### config.mk
export PLATFORM = ihp-sg13g2
export DESIGN_NAME = afu_delay_sweep_flat
export DESIGN_NICKNAME = d
export VERILOG_FILES = /design/src/rtl/afu_delay_pkg.sv /design/src/rtl/afu_delay_sweep_if.sv /design/src/rtl/afu_delay_csr.sv /design/src/rtl/afu_delay_sweep.sv /design/src/flat_wrapper.sv
export SDC_FILE = /design/constraint.sdc
export NUM_CORES = 1
export LEC_CHECK = 0
export ABC_CLOCK_PERIOD_IN_PS = 7400
export BUFFER_PORTS_ARGS = -buffer_cell sg13g2_buf_2
export CAP_MARGIN = 20
export CORE_MARGIN = 20
export CORE_UTILIZATION = 30
export DETAILED_ROUTE_END_ITERATION = 16
export REMOVE_ABC_BUFFERS = 1
export SLEW_MARGIN = 10
export SYNTH_ARGS = -nofsm -noshare
export SYNTH_HDL_FRONTEND = slang
export SYNTH_SLANG_ARGS = --single-unit
### constraint.sdc
create_clock -name afu_clk -period 7.4 [get_ports afu_clk]
set_input_delay 1.48 -clock afu_clk [delete_from_list [all_inputs] [get_ports afu_clk]]
set_output_delay 1.48 -clock afu_clk [all_outputs]
set_load 0.1 [all_outputs]
### src/rtl/afu_delay_pkg.sv
// Shared constants and types for the AFU delay-sweep control stage.
package afu_delay_pkg;

  // Prefix that marks a word as a delay-queue update; the queue matches on it.
  localparam logic [56:0] QUEUE_UPDATE_MAGIC = {4'b1010, 49'd0, 4'b0101};

  localparam logic [2:0] CSR_CTRL   = 3'd0;
  localparam logic [2:0] CSR_START  = 3'd1;
  localparam logic [2:0] CSR_END    = 3'd2;
  localparam logic [2:0] CSR_STEP   = 3'd3;
  localparam logic [2:0] CSR_DWELL  = 3'd4;
  localparam logic [2:0] CSR_STATUS = 3'd5;

  typedef enum logic [1:0] {
    S_IDLE  = 2'd0,
    S_ISSUE = 2'd1,
    S_DWELL = 2'd2,
    S_DONE  = 2'd3
  } t_sweep_state;

  typedef struct packed {
    logic       err;
    logic       dir;
    logic [1:0] state;
    logic [6:0] cur_delay;
  } t_status;

endpackage

### src/rtl/afu_delay_sweep_if.sv
// CSR bus plus delay-queue update outputs of the delay-sweep stage.
interface afu_delay_sweep_if;
  logic        csr_wr_en;
  logic [2:0]  csr_addr;
  logic [63:0] csr_wdata;
  logic [63:0] csr_rdata;
  logic [63:0] afu_data;
  logic        busy;
  logic        done;
  logic [6:0]  cur_delay;

  modport master (output csr_wr_en, csr_addr, csr_wdata,
                  input  csr_rdata, afu_data, busy, done, cur_delay);
  modport slave  (input  csr_wr_en, csr_addr, csr_wdata,
                  output csr_rdata, afu_data, busy, done, cur_delay);
endinterface

### src/rtl/afu_delay_csr.sv
// Register file for the delay sweep: config regs, CTRL strobes, sticky err, readback.
module afu_delay_csr
  import afu_delay_pkg::*;
#(
  parameter int DWELL_W = 32
) (
  input  logic               i_clk,
  input  logic               i_rst,
  input  logic               i_wr_en,
  input  logic [2:0]         i_addr,
  input  logic [63:0]        i_wdata,
  input  logic               i_busy,
  input  logic               i_dir,
  input  logic [1:0]         i_state,
  input  logic [6:0]         i_cur_delay,
  output logic [63:0]        o_rdata,
  output logic [6:0]         o_start_val,
  output logic [6:0]         o_end_val,
  output logic [6:0]         o_step_val,
  output logic [DWELL_W-1:0] o_dwell,
  output logic               o_start,
  output logic               o_stop,
  output logic               o_mode
);

  logic [6:0]         r_start;
  logic [6:0]         r_end;
  logic [6:0]         r_step;
  logic [DWELL_W-1:0] r_dwell;
  logic               r_err;

  logic w_ctrl_wr, w_cfg_wr, w_start_req, w_bad_range, w_start_err, w_err_clr;
  t_status w_status;

  assign w_ctrl_wr   = i_wr_en && (i_addr == CSR_CTRL);
  assign w_cfg_wr    = i_wr_en && (i_addr >= CSR_START) && (i_addr <= CSR_DWELL);
  // stop in the same write as start wins, so that start is dropped silently
  assign o_stop      = w_ctrl_wr && i_wdata[1];
  assign w_start_req = w_ctrl_wr && i_wdata[0] && !i_wdata[1];
  assign w_bad_range = i_wdata[2] && (r_start > r_end);
  assign o_start     = w_start_req && !i_busy && !w_bad_range;
  assign w_start_err = w_start_req && (i_busy || w_bad_range);
  assign w_err_clr   = i_wr_en && (i_addr == CSR_STATUS) && i_wdata[0];
  assign o_mode      = i_wdata[2];

  assign o_start_val = r_start;
  assign o_end_val   = r_end;
  assign o_step_val  = (r_step == 7'd0) ? 7'd1 : r_step;
  assign o_dwell     = r_dwell;

  // config registers; writes while a sequence runs are dropped
  always_ff @(posedge i_clk or posedge i_rst) begin
    if (i_rst) begin
      r_start <= 7'd32;
      r_end   <= 7'd32;
      r_step  <= 7'd1;
      r_dwell <= '0;
    end else if (w_cfg_wr && !i_busy) begin
      case (i_addr)
        CSR_START: r_start <= i_wdata[6:0];
        CSR_END:   r_end   <= i_wdata[6:0];
        CSR_STEP:  r_step  <= i_wdata[6:0];
        default:   r_dwell <= i_wdata[DWELL_W-1:0];
      endcase
    end
  end

  // sticky error flag, cleared by writing 1 to STATUS bit 0
  always_ff @(posedge i_clk or posedge i_rst) begin
    if (i_rst)                                   r_err <= 1'b0;
    else if (w_start_err || (w_cfg_wr && i_busy)) r_err <= 1'b1;
    else if (w_err_clr)                          r_err <= 1'b0;
  end

  // side-effect-free readback mux
  always_comb begin
    w_status           = '0;
    w_status.err       = r_err;
    w_status.dir       = i_dir;
    w_status.state     = i_state;
    w_status.cur_delay = i_cur_delay;
    o_rdata            = 64'd0;
    case (i_addr)
      CSR_START:  o_rdata = {57'd0, r_start};
      CSR_END:    o_rdata = {57'd0, r_end};
      CSR_STEP:   o_rdata = {57'd0, r_step};
      CSR_DWELL:  o_rdata = 64'(r_dwell);
      CSR_STATUS: o_rdata = {53'd0, w_status};
      default:    o_rdata = 64'd0;
    endcase
  end

endmodule

### src/rtl/afu_delay_sweep.sv
// Delay-sweep FSM driving the AFU delay-queue update word.
// Optional feature: define AFU_DELAY_SWEEP_TRIANGLE_EN for up/down triangle sweeps.
module afu_delay_sweep
  import afu_delay_pkg::*;
#(
  parameter logic [56:0] MAGIC   = QUEUE_UPDATE_MAGIC,
  parameter int          DWELL_W = 32
) (
  input  logic afu_clk,
  input  logic afu_rst,
  afu_delay_sweep_if.slave bus
);

  t_sweep_state       r_state, w_state_nxt;
  logic [6:0]         r_next;
  logic               r_mode;
  logic [DWELL_W-1:0] r_cnt;
  logic [63:0]        r_afu_data;
  logic [6:0]         r_cur_delay;
  logic               r_done;
  logic               w_dir;

  logic [6:0]         w_start_val, w_end_val, w_step;
  logic [DWELL_W-1:0] w_dwell;
  logic               w_start, w_stop, w_mode;
  logic               w_busy, w_issue, w_done_set, w_cnt_zero;
  logic [7:0]         w_inc, w_dec;
  logic [6:0]         w_up, w_dn;

  afu_delay_csr #(.DWELL_W(DWELL_W)) u_csr (
    .i_clk(afu_clk), .i_rst(afu_rst),
    .i_wr_en(bus.csr_wr_en), .i_addr(bus.csr_addr), .i_wdata(bus.csr_wdata),
    .i_busy(w_busy), .i_dir(w_dir), .i_state(r_state), .i_cur_delay(r_cur_delay),
    .o_rdata(bus.csr_rdata),
    .o_start_val(w_start_val), .o_end_val(w_end_val), .o_step_val(w_step),
    .o_dwell(w_dwell), .o_start(w_start), .o_stop(w_stop), .o_mode(w_mode)
  );

  // 8-bit step arithmetic so sums past 127 clamp instead of wrapping
  assign w_inc      = {1'b0, r_next} + {1'b0, w_step};
  assign w_up       = (w_inc > {1'b0, w_end_val}) ? w_end_val : w_inc[6:0];
  assign w_dec      = {1'b0, r_next} - {1'b0, w_step};
  assign w_dn       = (w_dec[7] || (w_dec[6:0] < w_start_val)) ? w_start_val : w_dec[6:0];
  assign w_cnt_zero = (r_cnt == '0);

`ifdef AFU_DELAY_SWEEP_TRIANGLE_EN
  logic r_dir;
  assign w_dir = r_dir;
`else
  assign w_dir = 1'b0;
`endif

  // state register
  always_ff @(posedge afu_clk or posedge afu_rst) begin
    if (afu_rst) r_state <= S_IDLE;
    else         r_state <= w_state_nxt;
  end

  // next-state logic; stop overrides everything
  always_comb begin
    w_state_nxt = r_state;
    if (w_stop) w_state_nxt = S_IDLE;
    else begin
      case (r_state)
        S_IDLE:  if (w_start) w_state_nxt = S_ISSUE;
        S_ISSUE: w_state_nxt = r_mode ? S_DWELL : S_DONE;
        S_DWELL:
          if (w_cnt_zero) begin
`ifdef AFU_DELAY_SWEEP_TRIANGLE_EN
            w_state_nxt = S_ISSUE;
`else
            w_state_nxt = (r_next == w_end_val) ? S_DONE : S_ISSUE;
`endif
          end
        default: w_state_nxt = S_IDLE;
      endcase
    end
  end

  // FSM outputs
  always_comb begin
    w_busy     = (r_state != S_IDLE);
    w_issue    = (r_state == S_ISSUE) && !w_stop;
    w_done_set = (r_state == S_DONE) && !w_stop;
  end

  // sweep datapath: next delay, direction, dwell counter, latched mode
  always_ff @(posedge afu_clk or posedge afu_rst) begin
    if (afu_rst) begin
      r_next <= 7'd0;
      r_mode <= 1'b0;
      r_cnt  <= '0;
`ifdef AFU_DELAY_SWEEP_TRIANGLE_EN
      r_dir  <= 1'b0;
`endif
    end else begin
      case (r_state)
        S_IDLE:
          if (w_start) begin
            r_next <= w_start_val;
            r_mode <= w_mode;
`ifdef AFU_DELAY_SWEEP_TRIANGLE_EN
            r_dir  <= 1'b0;
`endif
          end
        S_ISSUE: r_cnt <= w_dwell;
        S_DWELL:
          if (!w_cnt_zero) r_cnt <= r_cnt - DWELL_W'(1);
          else begin
`ifdef AFU_DELAY_SWEEP_TRIANGLE_EN
            if (!r_dir) begin
              if (r_next == w_end_val) begin r_dir <= 1'b1; r_next <= w_dn; end
              else                            r_next <= w_up;
            end else begin
              if (r_next == w_start_val) begin r_dir <= 1'b0; r_next <= w_up; end
              else                              r_next <= w_dn;
            end
`else
            r_next <= w_up;
`endif
          end
        default: ;
      endcase
    end
  end

  // registered outputs: one update word per ISSUE, done one cycle after DONE
  always_ff @(posedge afu_clk or posedge afu_rst) begin
    if (afu_rst) begin
      r_afu_data  <= 64'd0;
      r_cur_delay <= 7'd0;
      r_done      <= 1'b0;
    end else begin
      r_afu_data <= w_issue ? {MAGIC, r_next} : 64'd0;
      if (w_issue) r_cur_delay <= r_next;
      r_done     <= w_done_set;
    end
  end

  assign bus.afu_data  = r_afu_data;
  assign bus.busy      = w_busy;
  assign bus.done      = r_done;
  assign bus.cur_delay = r_cur_delay;

endmodule

### src/flat_wrapper.sv
// flat-port wrapper written by rule: the top's interface ports become plain ports
module afu_delay_sweep_flat import afu_delay_pkg::*;
#(
  parameter logic [56:0] MAGIC   = QUEUE_UPDATE_MAGIC,
  parameter int          DWELL_W = 32
)
  (afu_clk, afu_rst, bus_csr_wr_en, bus_csr_addr, bus_csr_wdata, bus_csr_rdata, bus_afu_data, bus_busy, bus_done, bus_cur_delay);
  afu_delay_sweep_if bus_i ();
  input  logic afu_clk;
  input  logic afu_rst;
  input wire logic [$bits(bus_i.csr_wr_en)-1:0] bus_csr_wr_en;
  input wire logic [$bits(bus_i.csr_addr)-1:0] bus_csr_addr;
  input wire logic [$bits(bus_i.csr_wdata)-1:0] bus_csr_wdata;
  output wire logic [$bits(bus_i.csr_rdata)-1:0] bus_csr_rdata;
  output wire logic [$bits(bus_i.afu_data)-1:0] bus_afu_data;
  output wire logic [$bits(bus_i.busy)-1:0] bus_busy;
  output wire logic [$bits(bus_i.done)-1:0] bus_done;
  output wire logic [$bits(bus_i.cur_delay)-1:0] bus_cur_delay;
  assign bus_i.csr_wr_en = bus_csr_wr_en;
  assign bus_i.csr_addr = bus_csr_addr;
  assign bus_i.csr_wdata = bus_csr_wdata;
  assign bus_csr_rdata = bus_i.csr_rdata;
  assign bus_afu_data = bus_i.afu_data;
  assign bus_busy = bus_i.busy;
  assign bus_done = bus_i.done;
  assign bus_cur_delay = bus_i.cur_delay;
  afu_delay_sweep #(.MAGIC(MAGIC), .DWELL_W(DWELL_W)) u_core (.afu_clk(afu_clk), .afu_rst(afu_rst), .bus(bus_i));
endmodule
### ihp-sg13g2_excerpts/config.mk
# From ihp-sg13g2/config.mk (excerpt)
# A value set with ?= is a default, which the design's own settings replace.
export DONT_USE_CELLS += \
sg13g2_lgcp_1 \
sg13g2_sighold \
sg13g2_slgcp_1 \
sg13g2_dfrbp_2
export IO_PLACER_V ?= Metal2
export IO_PLACER_H ?= Metal3
export CORE_MARGIN ?= 17.5
export PLACE_DENSITY ?= 0.65
export MIN_ROUTING_LAYER    ?= Metal2
export MAX_ROUTING_LAYER    ?= Metal5
### ihp-sg13g2_excerpts/tech.lef
# From ihp-sg13g2/lef/sg13g2_tech.lef (excerpt)
LAYER Metal2
  TYPE ROUTING ;
  DIRECTION VERTICAL ;
  PITCH 0.48 ;
  WIDTH 0.20 ;
END Metal2
LAYER Metal3
  TYPE ROUTING ;
  DIRECTION HORIZONTAL ;
  PITCH 0.42 ;
  WIDTH 0.20 ;
END Metal3
LAYER Metal4
  TYPE ROUTING ;
  DIRECTION VERTICAL ;
  PITCH 0.48 ;
  WIDTH 0.20 ;
END Metal4
LAYER Metal5
  TYPE ROUTING ;
  DIRECTION HORIZONTAL ;
  PITCH 0.42 ;
  WIDTH 0.20 ;
END Metal5
# From ihp-sg13g2/lef/sg13g2_stdcell.lef (excerpt)
SITE CoreSite
  CLASS CORE ;
  SIZE 0.48 BY 3.78 ;
END CoreSite
### ihp-sg13g2_excerpts/setRC.tcl
# From ihp-sg13g2/setRC.tcl (excerpt)
# kohm/um and pF/um, for estimates until the routed wires are extracted.
set_layer_rc -layer Metal2 -resistance 2.53519E-03 -capacitance 1.69121E-04
set_layer_rc -layer Metal3 -resistance 1.54329E-03 -capacitance 1.82832E-04
set_layer_rc -layer Metal4 -resistance 6.31424E-04 -capacitance 1.66454E-04
set_layer_rc -layer Metal5 -resistance 6.84051E-04 -capacitance 8.57431E-05
set_wire_rc -signal -resistance 2.07259E-03 -capacitance 1.73072E-04
set_wire_rc -clock -resistance 2.48603E-03 -capacitance 1.44812E-04
### ihp-sg13g2_excerpts/cells.lib
/* Excerpt of the cell library that the flow read, with its values unchanged. Cells: for some kinds
   of gate, the type with the most total area after synthesis of run 1. It also covers part of the
   worst setup path after synthesis of run 1. Some of that path's arcs have their delay table, with
   only the index points near the path's slews and loads. Of an arc's conditions, only those that
   set its delay on the path are kept. Everything else is left out. */
/* ihp-sg13g2/lib/sg13g2_stdcell_typ_1p20V_25C.lib */
library (sg13g2_stdcell_typ_1p20V_25C) {
  delay_model : table_lookup;
  capacitive_load_unit (1,pf);
  leakage_power_unit : "1pW";
  time_unit : "1ns";
  voltage_unit : "1V";
  nom_temperature : 25;
  nom_voltage : 1.2;
  operating_conditions (sg13g2_stdcell_typ_1p20V_25C) {
    process : 1;
    temperature : 25;
    voltage : 1.2;
  }
  lu_table_template (TIMING_DELAY_7x7ds1) {
    variable_1 : input_net_transition;
    variable_2 : total_output_net_capacitance;
  }
  cell (sg13g2_a21oi_1) {
    area : 9.072;
    pin (Y) {
      direction : "output";
      function : "!((A1*A2)+B1)";
      max_capacitance : 0.3;
      timing () {
        related_pin : "B1";
        timing_sense : negative_unate;
        timing_type : combinational;
        when : "(A1 * !A2)";
        cell_rise (TIMING_DELAY_7x7ds1) {
          index_1 ("0.0186, 0.0966");
          index_2 ("0.0648, 0.108");
          values ( \
            "0.41776, 0.667508", \
            "0.453705, 0.703854" \
          );
        }
      }
    }
    pin (A1) {
      direction : "input";
      capacitance : 0.00301392;
    }
    pin (A2) {
      direction : "input";
      capacitance : 0.00304949;
    }
    pin (B1) {
      direction : "input";
      capacitance : 0.00287829;
    }
  }
  cell (sg13g2_a221oi_1) {
    area : 14.5152;
    pin (Y) {
      direction : "output";
      function : "!((A1*A2)+(B1*B2)+C1)";
      max_capacitance : 0.3;
      timing () {
        related_pin : "B1";
        timing_sense : negative_unate;
        timing_type : combinational;
        when : "(A1 * !A2 * B2 * !C1)";
        cell_fall (TIMING_DELAY_7x7ds1) {
          index_1 ("0.174, 0.3294");
          index_2 ("0.001, 0.0234");
          values ( \
            "0.0973099, 0.22022", \
            "0.125271, 0.279726" \
          );
        }
      }
    }
    pin (A1) {
      direction : "input";
      capacitance : 0.00296655;
    }
    pin (A2) {
      direction : "input";
      capacitance : 0.00300247;
    }
    pin (B1) {
      direction : "input";
      capacitance : 0.00292453;
    }
    pin (B2) {
      direction : "input";
      capacitance : 0.00302059;
    }
    pin (C1) {
      direction : "input";
      capacitance : 0.0028559;
    }
  }
  cell (sg13g2_buf_1) {
    area : 7.2576;
    cell_leakage_power : 110.317;
    pin (X) {
      direction : "output";
      function : "A";
      max_capacitance : 0.3;
      timing () {
        related_pin : "A";
        timing_sense : positive_unate;
        timing_type : combinational;
        cell_rise (TIMING_DELAY_7x7ds1) {
          index_1 ("0.0186, 0.0966");
          index_2 ("0.001, 0.0234, 0.039, 0.0648");
          values ( \
            "0.0497009, 0.115315, 0.158891, 0.230819", \
            "0.0829743, 0.149228, 0.192875, 0.26469" \
          );
        }
      }
    }
    pin (A) {
      direction : "input";
      capacitance : 0.00226339;
    }
  }
  cell (sg13g2_dfrbpq_1) {
    area : 48.9888;
    cell_leakage_power : 510.516;
    pin (Q) {
      direction : "output";
      function : "IQ";
      max_capacitance : 0.3;
    }
    pin (CLK) {
      direction : "input";
      capacitance : 0.00276968;
    }
    pin (D) {
      direction : "input";
      capacitance : 0.00141962;
    }
    pin (RESET_B) {
      direction : "input";
      capacitance : 0.00508666;
    }
    ff (IQ,IQN) {
      clear : "RESET_B'";
      clocked_on : "CLK";
      next_state : "D";
    }
  }
  cell (sg13g2_inv_1) {
    area : 5.4432;
    pin (Y) {
      direction : "output";
      function : "!(A)";
      max_capacitance : 0.3;
      timing () {
        related_pin : "A";
        timing_sense : negative_unate;
        timing_type : combinational;
        cell_fall (TIMING_DELAY_7x7ds1) {
          index_1 ("0.0186, 0.0966, 0.174");
          index_2 ("0.001, 0.0234");
          values ( \
            "0.0198838, 0.0721482", \
            "0.0396842, 0.11785", \
            "0.0504068, 0.151895" \
          );
        }
      }
    }
    pin (A) {
      direction : "input";
      capacitance : 0.00286745;
    }
  }
  cell (sg13g2_mux2_1) {
    area : 18.144;
    cell_leakage_power : 246.339;
    pin (X) {
      direction : "output";
      function : "(!S*A0)+(S*A1)";
      max_capacitance : 0.3;
    }
    pin (A0) {
      direction : "input";
      capacitance : 0.00278055;
    }
    pin (A1) {
      direction : "input";
      capacitance : 0.00288461;
    }
    pin (S) {
      direction : "input";
      capacitance : 0.00505031;
    }
  }
  cell (sg13g2_nor2_1) {
    area : 7.2576;
    pin (Y) {
      direction : "output";
      function : "!(A+B)";
      max_capacitance : 0.3;
      timing () {
        related_pin : "A";
        timing_sense : negative_unate;
        timing_type : combinational;
        cell_rise (TIMING_DELAY_7x7ds1) {
          index_1 ("0.0186, 0.0966");
          index_2 ("0.001, 0.0234, 0.039, 0.0648");
          values ( \
            "0.0419479, 0.172917, 0.262696, 0.410879", \
            "0.0656106, 0.20404, 0.294121, 0.442904" \
          );
        }
      }
    }
    pin (A) {
      direction : "input";
      capacitance : 0.00304068;
    }
    pin (B) {
      direction : "input";
      capacitance : 0.00291906;
    }
  }
  cell (sg13g2_o21ai_1) {
    area : 9.072;
    cell_leakage_power : 126.64;
    pin (Y) {
      direction : "output";
      function : "!((A1+A2)*B1)";
      max_capacitance : 0.3;
    }
    pin (A1) {
      direction : "input";
      capacitance : 0.00337155;
    }
    pin (A2) {
      direction : "input";
      capacitance : 0.0033406;
    }
    pin (B1) {
      direction : "input";
      capacitance : 0.00320963;
    }
  }
}
# After elaboration in Yosys (flattened, before gate mapping)
# Index checks and enable logic that the tools add are counted.
# totals
reg_bits	168
output_inout_bits	137
elab_cells	89
# classes
add_sub_neg	2
order_cmp	4
eq_ne	14
mux	17
bitwise_logic	1
n_reduce_logical	39
# op_table
op	count
32-bit one-hot mux with 5 select lines	1
64-bit 2-to-1 mux	1
32-bit one-hot mux with 2 select lines	1
32-bit logical NOT	1
32-bit 2-to-1 mux	1
32-bit by 1-bit subtractor with 32-bit output (second input constant)	1
7-bit 2-to-1 mux	4
1-bit logical AND	16
7-bit one-hot mux with 2 select lines	1
2-bit AND reduction	7
7-bit by 7-bit adder with 8-bit output	1
8-bit by 7-bit > comparator with 1-bit output	1
2-bit 2-to-1 mux	4
2-bit nonzero test	4
7-bit equality test	1
7-bit > comparator	1
7-bit logical NOT	1
3-bit by 2-bit equality test with 1-bit output (second input constant)	2
3-bit equality test (second input constant)	2
2-bit one-hot mux with 3 select lines	1
2-bit equality test (second input constant)	2
1-bit logical NOT	4
2-bit != test (second input constant)	2
3-bit by 1-bit equality test with 1-bit output (second input constant)	1
other kinds (13)	16

# Longest topological paths before layout
# Gate-level depths: netlist of run 1.
# depth
ltp_word	9
ltp_mapped	14

# Hierarchy
# A second synthesis of run 1 with hierarchy kept.
# hier_totals
hier_cells	798
hier_area_um2	12480.4
# modules_own_cells
mod	instances	cells_per_inst	area_each_um2
afu_delay_sweep	1	502	7106.5
afu_delay_csr	1	296	5373.9

# Worst setup path after synthesis of run 1
# OpenSTA, ideal clock, no wires.
# synth_timing
path_kind	input -> output
start	in bus_csr_addr[1]
end	out bus_csr_rdata[1]
arrival_time_ns	2.702
required_time_ns	5.920
setup_slack_ns	3.218
stages	5
n_path_buf	1
path_cell_list	buf_1 inv_1 nor2_1 a221oi_1 a21oi_1
# synth_between
elab_chain_cells	2
# synth_lines
element	line	text
start, declared	flat_wrapper.sv:12	input wire logic [$bits(bus_i.csr_addr)-1:0] bus_csr_addr;
3-bit equality test (tied with other cells)	afu_delay_csr.sv:83	case (i_addr)
32-bit one-hot mux with 5 select lines *	afu_delay_csr.sv:83	
end, declared	flat_wrapper.sv:14	output wire logic [$bits(bus_i.csr_rdata)-1:0] bus_csr_rdata;
# Every way passes the cells marked *; elsewhere a longest branch is shown, timed or not.

# Worst setup path after layout of run 1
# layout_timing
start	in bus_csr_addr[2]
end	out bus_csr_rdata[1]
# Same word-level chain as after synthesis.

# Use of the excerpt's cells after synthesis of run 1
# synth_cells_by_type
cell	count	total_area_um2
dfrbpq_1	112	5486.7
mux2_1	64	1161.2
o21ai_1	108	979.8
buf_1	126	914.5
a21oi_1	48	435.5
nor2_1	39	283.0
inv_1	42	228.6
a221oi_1	13	188.7
other types (30)	313	3250.1
total	865	12928.1

# Worst setup path after synthesis of run 1, arc by arc
# OpenSTA, ideal clock, no wires.
# synth_path_start
path_kind	input -> output
port_arrival_ns	1.4800
# synth_path_arcs
cell	pins	edges	input_slew_ns	load_cap_pF	cell_delay_ns	t_out_ns
buf_1	A to X	rise to rise	0.0000	0.0296	0.1247	1.6047
inv_1	A to Y	rise to fall	0.1288	0.0206	0.1209	1.7256
nor2_1	A to Y	fall to rise	0.0886	0.0242	0.2058	1.9314
a221oi_1	B1 to Y	rise to fall	0.2157	0.0028	0.1154	2.0468
a21oi_1	B1 to Y	fall to rise	0.0918	0.1000	0.6553	2.7020
# synth_capture
arrival_time_ns	2.7020
required_time_ns	5.9200
setup_slack_ns	3.2180

==> run_results.csv, run 1 <==
group,metric,value,unit
worst_setup_path,worstSetupEndpointType,"output port",
floorplan,die_w,247.6,µm
route,route.vias.total,6206,
timing,maxSlewHeadroom,74.49,%
layout,final_cell_mix,"dfrbpq_1 (112), o21ai_1 (108), buf_2 (89), tielo (85), buf_1 (76)",
floorplan,die_y,247.6,µm
worst_setup_path,crit_path_max_incr_delay,0.35,ns
power,internal-power,1.893,mW
cts,cts_hold_buf,0,
floorplan,core_area,42330,µm²
cts,clock_path_buffers,2,
floorplan,die-area,61310,µm²
worst_setup_path,crit_arrival,2.68,ns
outcome,status,"finished with violations",
synthesis,ys_seq_area_share,42.44,%
grt,grt.metal4_usage,0.2491,%
synthesis,avgSynthCellArea,14.95,µm²
timing,max_freq,0.2402,GHz
worst_setup_path,worstSetupPathType,"input pin to output port",
layout,multi_input_comb_area,5888,µm²
grt,antenna_found_initial,0,
synthesis,syn_inst,865,
power,pwr-share-clk,16.6,%
grt,grt_use_metal3,9.806,%
worst_setup_path,crit_chain,"buf_2, buf_1, nor2_1, a22oi_1, a21oi_1, buf_2",
layout,final_common_cell,"dfrbpq_1",
floorplan,rows,54,
power,p_leak,1813,nW
synthesis,synth_area,12930,µm²
cts,cts.sinks,112,
grt,top_usage_layer,"Metal2",
grt,track_usage,6.248,%
cts,cts_tree,"done",
timing,min_period,4.163,ns
timing,drv_fanout,1,
timing,rsz0062_at_grt,"no",
floorplan,taps,0,
route,drt_iter0_markers,367,
timing,tns,0,ns
floorplan,start_util,30.55,%
grt,grt_util_metal2,15.58,%
grt,grt_start_max_net_pins,17,
power,p_sw_share,36.43,%
grt,grt_pass1_wl,43470,µm
route,dr.pass1.iters,5,
timing,setup-violations-final,0,
hold_path,hold_class,"flop to flop",
timing,final_max_slew_viol_count,0,
worst_setup_path,required,5.92,ns
route,drc,0,
layout,nets,1051,
timing,setup_ws,3.237,ns
worst_setup_path,critPathMostFrequentCell,"buf_2",
cts,post_cts_resized,0,
placed_design,gp_congestion,0.5160,
placed_design,io_buffer_count,89,
worst_setup_path,start_kind,"input pin",
timing,fin_skew,0.03080,ns
synthesis,yosysUniqueCellTypes,38,
layout,final_layout_size_suffix_gt1_share,12.36,%
layout,area_growth,10.99,%
placed_design,post-place-ws,3.274,ns
cts,htreeDepth,4,
power,ir_drop,3.313,mV
synthesis,synth_warnings,1,
floorplan,io_pins,207,
route,drtAntennaViolNets,0,
layout,fillers,2797,
timing,period_share,56.25,%
route,vias_per_cell,6.339,
grt,grt_pass1_vias,6089,
placed_design,dp_hpwl,23480,µm
worst_setup_path,path_max_fanout,8,
layout,final_core_util,33.90,%
cts,root_buffer,"buf_8",
cts,postCtsSetupBuffers,0,
cts,clock_latency,0.32,ns
timing,worst-slew-pin-transition,0.6396,ns
layout,antenna_cells,0,
power,pwr_density_cell,207.7,nW/µm²
power,power_switching,1.086,mW
power,p_comb_share,38.0,%
layout,seq_area,5487,µm²
synthesis,ys_ff_latch,112,
worst_setup_path,cp_slowest_cell,"nor2_1",
outcome,violations,"fanout limit",
route,wl_per_cell,29.86,µm
power,power_frac_seq,45.3,%
timing,finalHoldViolCount,0,
route,drt-total-wl,29230,µm
job,drv_cap,0,
cts,cts-buffers-inserted,17,
grt,grt.overflow.total,0,
cts,path_clk_slew,0.03,ns
## sequential cells by signal, summed over array words and instances (netlist names)
name	count
u_core.r_cnt	32
u_core.u_csr.o_dwell	32
u_core.bus.afu_data	8
u_core.bus.cur_delay	7
u_core.r_next	7
u_core.u_csr.o_end_val	7
u_core.u_csr.o_start_val	7
u_core.u_csr.r_step	7
u_core.r_state	2
u_core.bus.done	1
u_core.r_mode	1
u_core.u_csr.r_err	1
## layout make-up
class	count	share of cell area [%]
clock buffers	17	5.222
inverters	45	1.745
multi-input cells	555	41.03
flip-flops and latches	112	38.23
tie cells	85	4.299
repair buffers	165	9.470
## cell usage after synthesis
library cell | n | share of area (%)
a21oi_1 | 48 | 3.4
a221oi_1 | 13 | 1.5
nand2_1 | 49 | 2.8
dfrbpq_1 | 112 | 42
a22oi_1 | 34 | 2.9
nor4_1 | 14 | 1.2
or2_1 | 6 | 0.42
nor2_1 | 39 | 2.2
nand4_1 | 11 | 0.93
inv_2 | 3 | 0.17
nor3_2 | 2 | 0.25
buf_2 | 9 | 0.63
nor3_1 | 33 | 2.3
mux2_1 | 64 | 9.0
xor2_1 | 11 | 1.2
or4_1 | 2 | 0.22
buf_4 | 11 | 1.2
a21oi_2 | 1 | 0.11
buf_1 | 126 | 7.1
or2_2 | 3 | 0.25
nand2b_1 | 11 | 0.77
nor2b_1 | 7 | 0.49
or3_1 | 2 | 0.20
and3_1 | 4 | 0.39
and4_1 | 2 | 0.22
buf_8 | 6 | 1.1
nand2_2 | 1 | 0.084
and2_1 | 37 | 2.6
nand3b_1 | 6 | 0.59
tielo | 1 | 0.056
xnor2_1 | 6 | 0.67
o21ai_1 | 108 | 7.6
nor4_2 | 2 | 0.34
nand3_1 | 27 | 1.9
and4_2 | 1 | 0.13
a21o_1 | 9 | 0.88
nor2_2 | 2 | 0.17
inv_1 | 42 | 1.8
## critical path: cells and delay by family
family                 cells  cell delay, ns
buffers and inverters      3            0.51
AO/OA/AOI/OAI              2            0.34
AND/OR/NAND/NOR            1            0.35
## kinds of logic after synthesis
logic type             count (synthesis)  share of synthesized area [%]
AO/OA/AOI/OAI                        213                          16.26
XOR/XNOR                              17                          1.909
buffers and inverters                197                          11.97
flip-flops                           112                          42.44
multiplexers                          64                          8.982
other                                  1                        0.05614
AND/OR/NAND/NOR                      261                          18.39
## power by group through the flow
stage          Combinational, mW  Clock, mW  Sequential (mW)
6_report                    1.13      0.496             1.35
5_1_grt                     1.23      0.529             1.39
4_1_cts                     1.12      0.503             1.36
3_5_place_dp                1.12          0             1.37
3_3_place_gp                1.10          0             1.36
2_1_floorplan              0.791          0             1.40
## routing by layer
metal,up-vias,wire (µm)
Metal2,2880,15090
Metal5,-,0
Metal3,175,12920
Metal4,0,1223
Metal1,3151,-
## through the flow
step	instance area (µm²)	power (mW)	cells	hold WS [ns]
finish	14350	2.981	979	0.2944
global route	14350	3.148	979	0.2457
CTS	14350	2.985	979	0.2971
detailed placement	13600	2.482	962	0.2880
global placement	13600	2.465	962	0.2895
floorplan	12240	2.188	797	0.2696
## final timing paths
path	to	from	slack (ns)	depth (start not counted)
max in group asynchronous	u_core.bus.afu_data[3]	afu_rst	4.97	6
max reg2reg	u_core.r_next[3]	u_core.u_csr.r_step[2]	4.79	13
min in group asynchronous	u_core.u_csr.o_dwell[22]	afu_rst	1.53	2
min reg2reg	u_core.r_cnt[29]	u_core.r_cnt[29]	0.29	2
max	bus_csr_rdata[1]	bus_csr_addr[2]	3.24	6
min	u_core.r_cnt[29]	u_core.r_cnt[29]	0.29	2
Power figures use the tool's default switching activity.
==> run 2, diff against run 1 <==
--- a/config.mk
+++ b/config.mk
@@ -5,7 +5,7 @@
 export SDC_FILE = /design/constraint.sdc
 export NUM_CORES = 1
 export LEC_CHECK = 0
-export ABC_CLOCK_PERIOD_IN_PS = 7400
+export ABC_CLOCK_PERIOD_IN_PS = 3700
 export BUFFER_PORTS_ARGS = -buffer_cell sg13g2_buf_2
 export CAP_MARGIN = 20
 export CORE_MARGIN = 20
==> constraint.sdc (replaced) <==
create_clock -name afu_clk -period 3.7 [get_ports afu_clk]
set_input_delay 0.74 -clock afu_clk [delete_from_list [all_inputs] [get_ports afu_clk]]
set_output_delay 0.74 -clock afu_clk [all_outputs]
set_load 0.1 [all_outputs]
==> run 2 against run 1 <==
The run still ends with fanout limit unresolved. Global-route usage hardly changed. Via count decreased by 0.56%. Sequential share of layout area stayed put. Non-clock buffer count unchanged. Critical path depth rose by 1. Sequential cell count unchanged.
==> run_results.csv, run 2 (synthesis gave the netlist of run 1 again) <==
group,metric,value,unit
outcome,status,"finished with violations",
outcome,violations,"fanout limit",
route,drtAntennaViolNets,0,
timing,finalHoldViolCount,0,
grt,track_usage,6.257,%
power,power_switching,2.196,mW
power,finalPower,5.983,mW
timing,period_share,74.48,%
cts,post_cts_resized,0,
grt,grt_pass1_vias,6172,
cts,path_clk_slew,0.03,ns
route,routed.top_layer,"Metal5",
hold_path,min_to,"u_core.r_cnt[5]",
worst_setup_path,crit_path_max_incr_delay,0.33,ns
route,vias_per_cell,6.303,
worst_setup_path,rr_worst_depth,13,
worst_setup_path,start_kind,"input pin",
layout,fillers,2789,
layout,area_growth,10.99,%
timing,fin_skew,0.01773,ns
worst_setup_path,reg2reg_from,"u_core.r_next[1]",
route,wl_metal2,15390,µm
floorplan,taps,0,
layout,final_layout_size_suffix_gt1_share,12.36,%
cts,postCtsSetupBuffers,0,
layout,nets,1051,
hold_path,hold_class,"flop to flop",
power,pwr_density_cell,417.0,nW/µm²
layout,final_common_cell,"dfrbpq_1",
cts,cts-buffers-inserted,17,
timing,final_max_slew_viol_count,0,
route,metal4_wirelength,1093,µm
timing,worst-slew-pin-transition,0.6259,ns
cts,root_buffer,"buf_8",
hold_path,hold_depth,2,
power,power_frac_seq,45.2,%
floorplan,die_w,247.6,µm
route,drt_iter0_markers,376,
job,drv_cap,0,
placed_design,io_buffer_count,89,
route,drt-total-wl,29450,µm
floorplan,die-area,61310,µm²
worst_setup_path,cp_slowest_cell,"nor2_1",
worst_setup_path,path_max_fanout,8,
placed_design,gp_congestion,0.5170,
power,p_comb_share,38.2,%
grt,grt_start_max_net_pins,17,
timing,drv_fanout,1,
power,p_leak,1812,nW
floorplan,rows,54,
cts,cts.sinks,112,
route,drc,0,
worst_setup_path,crit_family,"buffers and inverters",
grt,antenna_found_initial,0,
hold_path,worstHoldStart,"u_core.r_cnt[5]",
placed_design,dp_hpwl,23820,µm
route,dr.pass1.iters,5,
route,wl_per_cell,30.08,µm
timing,setup_ws,0.9442,ns
cts,cts_tree,"done",
route,metal3_length,12970,µm
cts,htreeDepth,4,
worst_setup_path,rr_endpoint,"u_core.r_next[1]",
layout,antenna_cells,0,
worst_setup_path,worstSetupEndpointType,"output port",
power,ir_drop,3.872,mV
route,route.vias.total,6171,
timing,setup-violations-final,0,
worst_setup_path,crit_arrival,2.02,ns
worst_setup_path,required,2.96,ns
cts,clock_path_buffers,2,
grt,grt.overflow.total,0,
layout,final_cell_mix,"dfrbpq_1 (112), o21ai_1 (108), buf_2 (89), tielo (85), buf_1 (76)",
worst_setup_path,critPathBufInv,4,
worst_setup_path,ff2ff_setup_slack,1.05,ns
power,internal-power,3.785,mW
floorplan,die_y,247.6,µm
cts,cts_hold_buf,0,
worst_setup_path,critPathMostFrequentCell,"buf_2",
cts,clock_latency,0.31,ns
floorplan,io_pins,207,
power,p_sw_share,36.71,%
worst_setup_path,crit_chain,"buf_2, buf_1, inv_1, nor2_1, a221oi_1, a21oi_1, buf_2",
worst_setup_path,worstSetupPathType,"input pin to output port",
timing,rsz0062_at_grt,"no",
timing,min_period,2.756,ns
power,pwr-share-clk,16.6,%
floorplan,core_area,42330,µm²
placed_design,post-place-ws,0.9243,ns
timing,maxSlewHeadroom,75.04,%
grt,grt_pass1_wl,43950,µm
timing,max_freq,0.3629,GHz
timing,whs,0.2983,ns
timing,tns,0,ns
floorplan,start_util,30.55,%
==> run 2: cell counts in the layout (fill, tap and decap cells not counted) <==
No cell type changed its count.
==> run 2: how the worst max path moves through the flow <==
stage | end | slack [ns] | start | cells past startpoint
2_1_floorplan | u_core.bus.afu_data[0] | 0.83 | afu_rst | 1
3_3_place_gp | bus_csr_rdata[11] | 0.93 | bus_csr_addr[1] | 8
3_5_place_dp | bus_csr_rdata[12] | 0.92 | bus_csr_addr[1] | 8
4_1_cts | bus_csr_rdata[12] | 0.90 | bus_csr_addr[1] | 8
5_1_grt | bus_csr_rdata[18] | 0.81 | bus_csr_addr[1] | 8
6_report | bus_csr_rdata[1] | 0.94 | bus_csr_addr[1] | 7
==> run 2: power by group through the flow <==
stage / registers (mW) / clock network, mW / logic, mW
final: 2.70 / 0.991 / 2.29
after global routing: 2.77 / 1.05 / 2.48
after CTS: 2.71 / 1.01 / 2.26
after detailed placement: 2.73 / 0 / 2.25
after global placement: 2.72 / 0 / 2.21
after floorplan: 2.79 / 0 / 1.58
==> run 2: metrics by stage <==
step | utilization, % | cells | area [µm²]
after floorplan | - | 797 | 12240
after global placement | 32.13 | 962 | 13600
after detailed placement | 32.13 | 962 | 13600
after CTS | 33.90 | 979 | 14350
after global routing | 33.90 | 979 | 14350
final | 33.90 | 979 | 14350
==> run 2: layer usage <==
| layer | global-route usage [%] | up-vias |
|---|---|---|
| Metal5 | 0 | - |
| Metal4 | 0.2348 | 5 |
| Metal3 | 9.851 | 167 |
| Metal2 | 15.58 | 2843 |
| Metal1 | - | 3156 |
==> run 2: cell type report <==
type	instances	area (µm²)	share of cell area, %
multi-input combinational	555	5888	41.03
timing repair buffer	165	1359	9.470
inverter	45	250.4	1.745
clock buffer	17	749.3	5.222
tie	85	616.9	4.299
sequential	112	5487	38.23
==> run 2: worst reg2reg max path, stage delays in order, from the launching register on <==
cell	delay, ns
dfrbpq_1	0.24
buf_1	0.18
nand2_1	0.10
a21o_1	0.18
nand3_1	0.28
buf_1	0.20
mux2_1	0.16
nand4_1	0.20
o21ai_1	0.17
and4_1	0.20
o21ai_1	0.13
a21o_1	0.15
a21oi_1	0.19
a21o_1	0.16
==> run 3, diff against run 2 <==
--- a/config.mk
+++ b/config.mk
@@ -5,7 +5,8 @@
 export SDC_FILE = /design/constraint.sdc
 export NUM_CORES = 1
 export LEC_CHECK = 0
-export ABC_CLOCK_PERIOD_IN_PS = 3700
+export ABC_AREA = 1
+export ABC_CLOCK_PERIOD_IN_PS = 2900
 export BUFFER_PORTS_ARGS = -buffer_cell sg13g2_buf_2
 export CAP_MARGIN = 20
 export CORE_MARGIN = 20
==> constraint.sdc (replaced) <==
create_clock -name afu_clk -period 2.9 [get_ports afu_clk]
set_input_delay 0.58 -clock afu_clk [delete_from_list [all_inputs] [get_ports afu_clk]]
set_output_delay 0.58 -clock afu_clk [all_outputs]
set_load 0.1 [all_outputs]
==> run 3 against run 2 <==
The run still ends with fanout limit unresolved. Critical path depth rose by 15. Worst hold slack improved by 0.0033 ns. Via count fell by 5.7%. Non-clock buffer count fell by 1. Combinational power rose by 21%. Sequential share of layout area rose by 2.0 points. Critical endpoint is now u_core.r_cnt[22]. Largest cell class is now flip-flops and latches.
==> run_results.csv, run 3 <==
group,metric,value,unit
floorplan,die-area,56880,µm²
synthesis,synth_warnings,1,
synthesis,synth_top_area_share,46.42,%
route,drc,0,
floorplan,start_util,30.93,%
timing,setup_ws,0.2144,ns
worst_setup_path,critPathMostFrequentCell,"nor2_2",
worst_setup_path,crit_arrival,2.85,ns
power,finalPower,7.443,mW
placed_design,dp_hpwl,21140,µm
cts,clock_path_buffers,2,
synthesis,ys_ff_latch,112,
layout,instances_no_fill,1049,
placed_design,post-place-ws,0.08130,ns
cts,cts_hold_buf,0,
timing,max_freq,0.3724,GHz
synthesis,ys_seq_area_share,46.42,%
grt,antenna_found_initial,0,
route,metal3_length,11550,µm
outcome,violations,"fanout limit",
power,p_leak,1591,nW
timing,finalHoldViolCount,0,
floorplan,die_y,238.5,µm
route,vias_per_cell,5.546,
placed_design,io_buffer_count,89,
worst_setup_path,worstSetupPathType,"flop to flop",
synthesis,avgSynthCellArea,13.00,µm²
worst_setup_path,crit_path_max_incr_delay,0.20,ns
cts,root_buffer,"buf_8",
layout,nets,1121,
route,drt-total-wl,26120,µm
hold_path,hold_class,"flop to flop",
timing,min_period,2.686,ns
route,dr.pass1.iters,5,
cts,path_clk_slew,0.03,ns
route,drt_iter0_markers,308,
layout,area_growth,15.47,%
cts,cts_tree,"done",
grt,track_usage,5.991,%
route,wl_metal2,13700,µm
synthesis,synth_top_cell_by_area,"dfrbpq_1",
cts,cts.sinks,112,
layout,final_cell_mix,"nand2_1 (184), dfrbpq_1 (112), inv_1 (111), nor2_1 (103), o21ai_1 (98)",
timing,final_max_slew_viol_count,0,
placed_design,gp_congestion,0.5502,
power,ir_drop,8.832,mV
floorplan,taps,0,
timing,fin_skew,0.009957,ns
synthesis,syn_inst,909,
route,metal4_wirelength,882,µm
synthesis,dominantRegCellSynth,"dfrbpq_1",
cts,htreeDepth,4,
worst_setup_path,worstSetupEndpointType,"flop",
timing,period_share,92.61,%
layout,final_common_cell,"nand2_1",
layout,antenna_cells,0,
cts,cts-buffers-inserted,17,
worst_setup_path,start_kind,"flop",
timing,maxSlewHeadroom,78.68,%
worst_setup_path,path_max_fanout,8,
synthesis,synthTopCellsByCount,"nand2_1 (185), buf_1 (118), dfrbpq_1 (112)",
floorplan,rows,51,
cts,clock_latency,0.30,ns
route,route.vias.total,5818,
placed_design,dp_cells,1023,
worst_setup_path,cp_slowest_cell,"dfrbpq_1",
worst_setup_path,required,3.07,ns
power,pwr_density_cell,545.3,nW/µm²
grt,grt_start_max_net_pins,17,
worst_setup_path,crit_chain,"nor3_2, nand2_2, nor2_2, nand2_2, nor2_2, nand2_2, nor2_2, nand2_2, nor2_2, nand2_2, nor2_2, nand3_1, nor2_2, nand3_1, nor2_2, nand3_1, o21ai_1, nand2_2, buf_4, buf_4, buf_2, o21ai_1",
timing,setup-violations-final,0,
grt,grt_pass1_vias,5708,
floorplan,core_area,38220,µm²
timing,drv_fanout,1,
layout,final_layout_size_suffix_gt1_share,12.87,%
synthesis,yosysUniqueCellTypes,23,
floorplan,io_pins,207,
job,drv_cap,0,
synthesis,yosysMostFrequentCell,"nand2_1",
synthesis,synth_area,11820,µm²
route,wl_per_cell,24.90,µm
timing,worst-slew-pin-transition,0.5346,ns
grt,grt.overflow.total,0,
grt,grt_pass1_wl,39100,µm
floorplan,die_w,238.5,µm
outcome,status,"finished with violations",
route,drtAntennaViolNets,0,
synthesis,synth_area_leaders,"dfrbpq_1 (46%), nand2_1 (11%), o21ai_1 (7.5%)",
-- run 3: cell types whose count changed after synthesis, sizes merged, moves of 22 or more --
cell,previous run,this run
nand2,50,191
buf,152,125
nor2,41,111
inv,45,111
mux2,64,0
nor3,35,13
and2,37,2
-- run 3: report_power, final --
group          total [mW]  switching, mW  internal, mW
sequential           3.41          0.351          3.06
combinational        2.78           1.96         0.825
clock                1.25          0.427         0.826
-- run 3: cells by family after synthesis --
kind of cell,synth area share (%)
simple gates,24.24
buf+inv,13.22
compound gates,14.71
flops,46.42
xor+xnor,1.351
other cells,0.06140
-- run 3: cell type report --
class	instances	area, µm²
inverter	111	604.2
multi-input combinational	560	4768
tie	85	616.9
timing repair buffer	164	1424
clock buffer	17	749.3
fill	2528	24570
sequential	112	5487
-- run 3: critical path, delay by kind of cell, from the launching register on --
family                 cells  cell delay [ns]
buffers and inverters      3             0.31
AO/OA/AOI/OAI              2             0.30
AND/OR/NAND/NOR           17             1.74
flip-flops                 1             0.20
-- run 3: metrics by stage --
step	utilization [%]	area, µm²	hold WS, ns	setup TNS, ns
after floorplan	-	11470	0.2679	-5.840
after global placement	33.54	12820	0.2806	0
after detailed placement	33.54	12820	0.2897	0
after CTS	35.50	13570	0.2995	0
after global routing	35.72	13650	0.3031	-0.05272
final	35.72	13650	0.3016	0
-- run 3: what timing repair did --
item                       4_1_cts  5_1_grt
setup endpoints to repair        0       38
gates resized for setup          0        1
setup buffers                    0        9
-- run 3: per-layer routing --
layer / track usage (%) / vias up / share of wire, %
Metal2: 14.88 / 2575 / 52
Metal3: 9.455 / 133 / 44
Metal5: 0 / - / 0
Metal1: - / 3110 / -
Metal4: 0.2205 / 0 / 3.4
-- run 3: path summary, 6_finish.rpt --
check / end / from / cells after the start / slack, ns
hold / removal: u_core.r_mode / u_core.r_mode / 2 / 0.30
setup / recovery: u_core.r_cnt[22] / u_core.r_cnt[1] / 22 / 0.21
min in group asynchronous: u_core.r_cnt[31] / afu_rst / 2 / 0.60
setup reg to reg: u_core.r_cnt[22] / u_core.r_cnt[1] / 22 / 0.21
max in group asynchronous: u_core.u_csr.o_dwell[18] / afu_rst / 5 / 1.61
hold reg to reg: u_core.r_mode / u_core.r_mode / 2 / 0.30
